### config.mk
export PLATFORM = asap7
export DESIGN_NAME = uart_rx_byte
export DESIGN_NICKNAME = d
export VERILOG_FILES = /design/src/rtl/uart_pkg.sv /design/src/rtl/rx_bit_timer.sv /design/src/rtl/uart_rx_byte.sv
export SDC_FILE = /design/constraint.sdc
export NUM_CORES = 1
export LEC_CHECK = 0
export BUFFER_PORTS_ARGS = -buffer_cell BUFx2_ASAP7_75t_R
export CELL_PAD_IN_SITES_DETAIL_PLACEMENT = 1
export CELL_PAD_IN_SITES_GLOBAL_PLACEMENT = 2
export CORE_ASPECT_RATIO = 0.75
export CORE_MARGIN = 1.2
export CORE_UTILIZATION = 45
export CORNER = BC
export CTS_CLUSTER_SIZE = 25
export DETAILED_ROUTE_END_ITERATION = 8
export PLACE_DENSITY_LB_ADDON = 0.1
export SETUP_SLACK_MARGIN = 40.0
export SYNTH_ARGS = -nofsm -noshare
export SYNTH_HDL_FRONTEND = slang
export SYNTH_SLANG_ARGS = --single-unit
### constraint.sdc
# times in ps, capacitances in fF
create_clock -name clk -period 370 [get_ports clk]
set_clock_uncertainty 10 [all_clocks]
set_input_delay 37 -clock clk [delete_from_list [all_inputs] [get_ports clk]]
set_output_delay 37 -clock clk [all_outputs]
set_load 5 [all_outputs]
### src/rtl/uart_pkg.sv
// uart_pkg: shared UART types and constants for the receiver and the future transmitter
//   rx_state_t      : receiver FSM states
//   UART_DATA_BITS  : payload bits per frame
//   UART_IDLE_LEVEL : line level when no frame is in flight
package uart_pkg;
    typedef enum logic [2:0] {
        IDLE,
        START,
        DATA,
        STOP,
        WAIT_IDLE
    } rx_state_t;
    localparam int   UART_DATA_BITS  = 8;
    localparam logic UART_IDLE_LEVEL = 1'b1;
endpackage

### src/rtl/rx_bit_timer.sv
// rx_bit_timer: bit-period counter with half-period and full-period terminal pulses
//   clk     in  system clock, rising edge
//   n_rst   in  asynchronous active-low reset
//   i_clear in  restart the count from 0 on the next edge
//   o_half  out high while the count sits on CLKS_PER_BIT/2-1 (mid start bit)
//   o_full  out high while the count sits on CLKS_PER_BIT-1 (one bit period done)
module rx_bit_timer #(
    parameter int CLKS_PER_BIT = 1042
) (
    input  logic clk,
    input  logic n_rst,
    input  logic i_clear,
    output logic o_half,
    output logic o_full
);
    localparam int TW = $clog2(CLKS_PER_BIT) + 1;
    localparam logic [TW-1:0] HALF_LAST = TW'(CLKS_PER_BIT / 2 - 1);
    localparam logic [TW-1:0] FULL_LAST = TW'(CLKS_PER_BIT - 1);
    logic [TW-1:0] r_cnt;
    assign o_half = r_cnt == HALF_LAST;
    assign o_full = r_cnt == FULL_LAST;
    // Wrap at the full-period terminal so DATA/STOP sampling repeats without a clear.
    always_ff @(posedge clk or negedge n_rst)
        if (!n_rst) r_cnt <= '0;
        else        r_cnt <= (i_clear || o_full) ? '0 : r_cnt + 1'b1;
endmodule

### src/rtl/uart_rx_byte.sv
// uart_rx_byte: 8N1 serial receiver with sticky data_ready, framing and overrun flags
//   clk           in  system clock, rising edge
//   n_rst         in  asynchronous active-low reset
//   serial_in     in  raw RX line, idle high, asynchronous to clk
//   data_read     in  consumer acknowledge; clears data_ready and both error flags
//   rx_data       out last good byte received
//   data_ready    out high while rx_data holds an unread byte
//   framing_error out sticky: last frame had a low stop bit
//   overrun_error out sticky: a byte completed while data_ready was still set
module uart_rx_byte
    import uart_pkg::*;
#(
    parameter int CLKS_PER_BIT = 1042,
    parameter int SYNC_STAGES  = 2
) (
    input  logic       clk,
    input  logic       n_rst,
    input  logic       serial_in,
    input  logic       data_read,
    output logic [7:0] rx_data,
    output logic       data_ready,
    output logic       framing_error,
    output logic       overrun_error
);
    localparam int BCW = $clog2(UART_DATA_BITS);
    logic [SYNC_STAGES-1:0]    r_sync;
    logic                      r_rx_d;
    rx_state_t                 r_state, w_next;
    logic [BCW-1:0]            r_bit_cnt;
    logic [UART_DATA_BITS-1:0] r_shift;
    logic w_rx_s, w_clear, w_half, w_full, w_bit_last, w_stop_tick, w_good, w_bad;
    assign w_rx_s      = r_sync[SYNC_STAGES-1];
    assign w_bit_last  = r_bit_cnt == BCW'(UART_DATA_BITS - 1);
    assign w_stop_tick = (r_state == STOP) && w_full;
    assign w_good      = w_stop_tick && w_rx_s;
    assign w_bad       = w_stop_tick && !w_rx_s;
    rx_bit_timer #(.CLKS_PER_BIT(CLKS_PER_BIT)) u_timer (
        .clk    (clk),
        .n_rst  (n_rst),
        .i_clear(w_clear),
        .o_half (w_half),
        .o_full (w_full)
    );
    always_ff @(posedge clk or negedge n_rst)
        if (!n_rst) begin
            r_sync <= {SYNC_STAGES{UART_IDLE_LEVEL}};
            r_rx_d <= UART_IDLE_LEVEL;
        end else begin
            r_sync <= {r_sync[SYNC_STAGES-2:0], serial_in};
            r_rx_d <= w_rx_s;
        end
    always_ff @(posedge clk or negedge n_rst)
        if (!n_rst) r_state <= IDLE;
        else        r_state <= w_next;
    // The timer is held clear in IDLE so START counts from the detected edge.
    always_comb begin
        w_next  = r_state;
        w_clear = 1'b0;
        unique case (r_state)
            IDLE: begin
                w_clear = 1'b1;
                if (r_rx_d && !w_rx_s) w_next = START;
            end
            START: if (w_half) begin
                w_clear = 1'b1;
                w_next  = w_rx_s ? IDLE : DATA;
            end
            DATA:      if (w_full && w_bit_last) w_next = STOP;
            STOP:      if (w_full) w_next = w_rx_s ? IDLE : WAIT_IDLE;
            WAIT_IDLE: if (w_rx_s) w_next = IDLE;
            default:   w_next = IDLE;
        endcase
    end
    // LSB arrives first, so each new bit enters at the MSB and moves down.
    always_ff @(posedge clk or negedge n_rst)
        if (!n_rst) begin
            r_bit_cnt <= '0;
            r_shift   <= '0;
        end else begin
            if (r_state == START && w_half) r_bit_cnt <= '0;
            else if (r_state == DATA && w_full) r_bit_cnt <= r_bit_cnt + 1'b1;
            if (r_state == DATA && w_full) r_shift <= {w_rx_s, r_shift[UART_DATA_BITS-1:1]};
        end
    // An acknowledge in the completion cycle counts as having consumed the old byte,
    // so no overrun; a framing failure in that cycle still raises its flag.
    always_ff @(posedge clk or negedge n_rst)
        if (!n_rst) begin
            rx_data       <= '0;
            data_ready    <= 1'b0;
            framing_error <= 1'b0;
            overrun_error <= 1'b0;
        end else begin
            if (w_good) rx_data <= r_shift;
            data_ready    <= w_good || (data_ready && !data_read);
            framing_error <= w_bad || (framing_error && !data_read);
            overrun_error <= !data_read && (overrun_error || (w_good && data_ready));
        end
endmodule

==> flow_summary_export.csv, run 1 <==
group,metric,value,unit
timing,fin_crit_sh,0.719,
grt,grt_use_total,0.0595,
grt,m4_usage,0.0223,
power,ir_worst_vdd,2.30,mV
grt,globalRoute.busiestLayer,"M2",
clock_network,cts-buffers-inserted,5,
timing,worst_pin_slew,134,ps
synthesis,post_synth_num_cell_types,26,
setup_path,critPathRequiredTime,386,ps
setup_path,timing.critical_path.from_type,"flip-flop",
routing,drt-m2-wl,214,um
timing,max-slew-margin-rel,0.581,
synthesis,yosys-top-cells-area,"DFFASRHQNx1 54%, NAND2x1 6.3%, AND2x2 5.0%",
setup_path,r2r_slack,104,ps
clock_network,clkSlewWorstSetupHoldPaths,25,ps
clock_network,cts-htree-levels,2,
synthesis,syn-instance-count,183,
grt,global_route.usage.m3,0.113,
setup_path,start_of_the_worst_register_to_register_path,"u_timer.r_cnt[0]",
routing,post-route-drc-count,0,
synthesis,post_synth.cell_area_avg,0.152,um2
hold_path,hold-path-endpoint,"framing_error",
synthesis,yosys_register_bits,40,
clock_network,cts_max_path_buffers,2,
routing,dr_wl_m3,234,um
layout,design.final.nets,244,
synthesis,yosysMostFrequentCell,"DFFASRHQNx1",
floorplanning,chipHeight,9.22,um
layout,flow.area_growth_from_synthesis,16.3,%
floorplanning,die_area,106,um2
grt,grt_pass1_vias,1744,
setup_path,end_kind,"flip-flop",
grt,globalRoutem2Util,0.141,
floorplanning,dieWidth,11.5,um
synthesis,netlist.top_cell.by_area,"DFFASRHQNx1",
placement,globalplace.congestion,0.548,
routing,vias,1783,
hold_path,min_path_cells,3,
routing,initial_drc_count,42,
timing,period_minus_slack,266,ps
clock_network,root_buffer,"BUFx2",
routing,post_drt_via_cell_ratio,6.19,
floorplanning,io_pins,15,
placement,port-buffer-count,14,
setup_path,cp_data_arrival_time,282,ps
timing,slew_viol_final,0,
grt,first_pass_grt_wire_length,831,um
timing,finalHoldViolCount,0,
routing,route.final.wire_length,490,um
timing,timing.setup.tns,0,ps
synthesis,netlist_top_cells_count,"40 x DFFASRHQNx1, 26 x INVx1, 20 x NAND2x1, 16 x AND2x2, 11 x AND3x1",
setup_path,crit_path_max_fanout,8,
synthesis,synth_sequential_area_ratio,0.544,
grt,grt.overflow.total,0,
routing,routedWlPerCell,1.70,um
timing,unrepaired_setup_endpoints_after_global_routing,"no",
hold_path,worst_hold_startpoint,"data_read",
placement,post-dp-hpwl,359,um
grt,grt_start_max_net_pins,41,
setup_path,worst-r2r-cell-count,6,
placement,place_worst_setup_slack,110,ps
timing,final.setup.worst_slack,104,ps
floorplanning,placementRows,24,
setup_path,timing.rr.end,"u_timer.r_cnt[11]",
clock_network,clk-insertion-delay-late,38,ps
hold_path,hold_path.class,"in -> reg",
timing,final_setup_violating_endpoints,0,
power,power-per-cell-area,9510,nW/um2
floorplanning,floorplan.core_area,58.4,um2
timing,fmax,3760,MHz
job,max_cap_violations,0,
routing,m4WireLength,34,um
routing,ant_nets,0,
synthesis,synth_async_sr_flop_share,1.00,
floorplanning,floorplan.initialDensity,0.477,
synthesis,synthesis.area,27.9,um2
synthesis,synth_top_flop_cell,"DFFASRHQNx1",
synthesis,yosys_synthesis_warning_count,1,
layout,antenna-diode-count,0,
layout,drive_above_1_share,0.258,
power,cellLeakagePower,15.0,nW
clock_network,cts_tree,"done",
clock_network,cts_num_sinks,40,
synthesis,synth_top_cell_area_share,0.544,
outcome,outcome,"finished clean",
routing,detailed_routing_iterations_pass_1,2,
setup_path,timing_worst_setup_path_type,"reg -> reg",
-- routing by layer --
metal,share of wire,up-vias
M4,0.069,9
M3,0.48,59
M7,0,-
M1,-,670
M6,0,0
M5,0.014,0
M2,0.44,1045
-- how the worst max path moves through the flow --
stage	start	slack, ps	endpoint	cells after the start
after detailed placement	u_timer.r_cnt[0]	110	u_timer.r_cnt[11]	6
after global placement	u_timer.r_cnt[0]	113	u_timer.r_cnt[11]	6
final	u_timer.r_cnt[0]	104	u_timer.r_cnt[11]	6
after CTS	u_timer.r_cnt[0]	106	u_timer.r_cnt[11]	6
after global routing	u_timer.r_cnt[0]	99	u_timer.r_cnt[11]	6
after floorplan	u_timer.r_cnt[0]	122	u_timer.r_cnt[11]	7
-- repair_timing --
action,4_1_cts,5_1_grt
setup buffers,0,0
endpoints found under the hold margin,2,0
hold buffers,3,0
gates resized for setup,0,0
-- kinds of logic after synthesis --
kind of cell	share of synthesized area
AND/OR/NAND/NOR	0.246
XOR/XNOR	0.0345
flip-flops	0.544
other	0.00157
buffers and inverters	0.0591
AO/OA/AOI/OAI	0.115
-- registers in the layout (all words and copies together), names as in the netlist --
signal and cells:
overrun_error 1, framing_error 1, r_shift 8, data_ready 1, r_rx_d 1, rx_data 8, r_state 3, u_timer.r_cnt 12
r_bit_cnt 3, r_sync 2
-- power breakdown --
part           switching (mW)  internal [mW]
Combinational          0.0430         0.0388
Clock                  0.0502         0.0426
Sequential             0.0233          0.111
-- metrics by stage --
stage               power, mW  instances   util  hold WS (ps)  area [um2]
detailed placement      0.218        278  0.539          23.7        31.5
global placement        0.215        278  0.539          24.0        31.5
global route            0.321        288  0.555          1.33        32.4
CTS                     0.310        288  0.555          2.84        32.4
finish                  0.308        288  0.555          3.92        32.4
floorplan               0.216        222      -          1.21        29.6
-- placed cells by master, fill, tap and decap left out, types with 2 or more instances in the layout --
cell type,instances
AND2x2,16
AND3x1,11
AND4x1,7
AO21x1,4
AOI21x1,9
BUFx2,22
BUFx8,2
DFFASRHQNx1,40
INVx1,26
NAND2x1,20
NOR2x1,3
OA21x2,9
OAI21x1,4
OR2x2,3
OR3x1,7
OR4x1,4
TIEHIx1,40
XNOR2x2,3
XOR2x2,3
-- cell type report --
class / count / area [um2]
Multi-Input combinational cell: 110 / 11.0
Timing Repair Buffer: 17 / 1.24
Clock buffer: 7 / 0.714
Tap cell: 48 / 1.40
Fill cell: 414 / 26.0
Tie cell: 40 / 1.75
Sequential cell: 40 / 15.2
Inverter: 26 / 1.14
-- worst max-delay path, stage by stage, from the launching register on --
cell and delay [ps]:
DFFASRHQNx1 64, OR4x1 43, OR4x2 42, OR4x1 34, OR2x2 22, XOR2x2 25
AND2x4 13
Power figures use the tool's default switching activity.
==> inputs of run 2 (changes only) <==
--- a/config.mk
+++ b/config.mk
@@ -10,7 +10,7 @@
 export CELL_PAD_IN_SITES_GLOBAL_PLACEMENT = 2
 export CORE_ASPECT_RATIO = 0.75
 export CORE_MARGIN = 1.2
-export CORE_UTILIZATION = 45
+export CORE_UTILIZATION = 37
 export CORNER = BC
 export CTS_CLUSTER_SIZE = 25
 export DETAILED_ROUTE_END_ITERATION = 8
==> constraint.sdc (replaced) <==
# times in ps, capacitances in fF
create_clock -name clk -period 222 [get_ports clk]
set_clock_uncertainty 10 [all_clocks]
set_input_delay 22.2 -clock clk [delete_from_list [all_inputs] [get_ports clk]]
set_output_delay 22.2 -clock clk [all_outputs]
set_load 5 [all_outputs]
==> flow_summary_export.csv, run 2 (synthesis results as in run 1) <==
group,metric,value,unit
placement,placedCellCount,302,
grt,grt_pass1_vias,1955,
layout,drive_above_1_share,0.396,
grt,grt_use_total,0.0597,
floorplanning,die_area,123,um2
power,design_power_total,0.585,mW
routing,detailed_routing_iterations_pass_1,2,
setup_path,critPathRequiredTime,239,ps
setup_path,worst-r2r-cell-count,6,
clock_network,cts_max_path_buffers,2,
grt,grt_start_max_net_pins,23,
clock_network,cts_num_sinks,40,
timing,final_setup_violating_endpoints,0,
grt,grt.overflow.total,0,
floorplanning,io_pins,15,
routing,post_drt_via_cell_ratio,5.92,
layout,antenna-diode-count,0,
routing,m4WireLength,29,um
clock_network,cts-htree-levels,2,
placement,post-dp-hpwl,380,um
setup_path,start_of_the_worst_register_to_register_path,"u_timer.r_cnt[1]",
timing,fmax,4560,MHz
hold_path,hold_path.class,"in -> async",
timing,slew_viol_final,0,
power,power-per-cell-area,15800,nW/um2
routing,vias,1994,
clock_network,cts-buffers-inserted,5,
power,cellLeakagePower,21.0,nW
job,max_cap_violations,0,
layout,largest_register,"u_timer.r_cnt",
layout,flow.area_growth_from_synthesis,32.9,%
floorplanning,floorplan.core_area,72.4,um2
timing,fin_crit_sh,0.987,
layout,largest_register_ffs,12,
timing,worst_pin_slew,77.9,ps
routing,topRoutingLayerUsed,"M5",
placement,port-buffer-count,14,
routing,routedWlPerCell,1.70,um
setup_path,crit_path_max_fanout,3,
setup_path,timing_worst_setup_path_type,"reg -> reg",
routing,dr_wl_m3,282,um
routing,post-route-drc-count,0,
layout,layout.filler_cells,504,
layout,largest_registers,"u_timer.r_cnt (12), r_shift (8), rx_data (8)",
routing,route.final.wire_length,574,um
layout,layoutNonFillerInstCount,337,
clock_network,cts_tree,"done",
clock_network,root_buffer,"BUFx2",
routing,initial_drc_count,40,
layout,design.final.nets,286,
grt,first_pass_grt_wire_length,946,um
setup_path,r2r_slack,3,ps
routing,ant_nets,0,
power,ir_worst_vdd,5.70,mV
floorplanning,chipHeight,9.92,um
routing,drt-m2-wl,249,um
timing,finalHoldWorstSlack,2.93,ps
floorplanning,floorplan.initialDensity,0.385,
timing,unrepaired_setup_endpoints_after_global_routing,"yes",
layout,layout_common_cells,"40 x DFFASRHQNx1, 40 x TIEHIx1, 30 x BUFx2",
clock_network,clk-insertion-delay-late,40,ps
timing,finalHoldViolCount,0,
setup_path,end_kind,"flip-flop",
floorplanning,placementRows,27,
setup_path,cp_data_arrival_time,236,ps
placement,globalplace.congestion,0.599,
clock_network,clkSlewWorstSetupHoldPaths,28,ps
outcome,outcome,"finished clean",
floorplanning,dieWidth,12.4,um
timing,period_minus_slack,219,ps
setup_path,timing.critical_path.from_type,"flip-flop",
setup_path,timing.rr.end,"u_timer.r_cnt[11]",
timing,max-slew-margin-rel,0.757,
[run 2: cell types whose count changed in the layout (fill, tap and decap cells not counted), sizes merged]
cell,before,now
BUF,24,65
NOR2,3,4
INV,26,27
[run 2: timing repair]
item,CTS,global route
setup buffers,14,1
endpoints found under the hold margin,29,0
gates cloned,2,0
pin swaps,16,11
gates resized for setup,11,2
hold buffers,10,0
endpoints found under the setup margin,37,37
[run 2: worst max-delay path by stage]
stage / start / depth (start not counted) / endpoint
finish: u_timer.r_cnt[1] / 6 / u_timer.r_cnt[11]
global route: u_timer.r_cnt[1] / 6 / u_timer.r_cnt[11]
CTS: u_timer.r_cnt[1] / 6 / u_timer.r_cnt[11]
detailed placement: u_timer.r_cnt[1] / 6 / u_timer.r_cnt[11]
global placement: u_timer.r_cnt[11] / 6 / u_timer.r_cnt[1]
floorplan: u_timer.r_cnt[2] / 6 / u_timer.r_cnt[11]
[run 2: area by class of cell]
| type | count | area (um2) | area share |
|---|---|---|---|
| Clock inverter | 1 | 0.0729 | 0.00197 |
| Sequential cell | 40 | 15.2 | 0.409 |
| Inverter | 26 | 1.17 | 0.0315 |
| Multi-Input combinational cell | 111 | 11.5 | 0.311 |
| Tie cell | 40 | 1.75 | 0.0472 |
| Timing Repair Buffer | 58 | 5.13 | 0.138 |
| Clock buffer | 7 | 0.671 | 0.0181 |
| Tap cell | 54 | 1.57 | 0.0425 |
[run 2: metal layers]
layer	up-vias	GRT usage
M6	0	0
M2	1158	0.145
M3	64	0.115
M1	756	-
M5	0	0.0145
M4	16	0.0171
M7	-	0
[run 2: report_power, final]
part	switching (mW)	internal, mW	total, mW
logic	0.123	0.107	0.230
registers	0.0115	0.184	0.196
clock network	0.0901	0.0692	0.159
total	0.225	0.360	0.585
[run 2: metrics by stage]
stage          TNS [ps]  instance area [um2]  setup slack, ps   util
3_3_place_gp          0                 33.4             9.58  0.462
5_1_grt          -0.239                 37.1           -0.239  0.512
2_1_floorplan     -20.2                 29.8            -20.2      -
3_5_place_dp          0                 33.4             7.62  0.462
6_report              0                 37.1             2.86  0.512
4_1_cts               0                 36.9             5.43  0.509
[run 2: critical path, stage by stage, from the launching register on]
cell and delay [ps]:
DFFASRHQNx1 50, OR4x1 31, OR4x2 31, OR4x1 26, OR2x2 19, XOR2x2 24, AND2x4 13
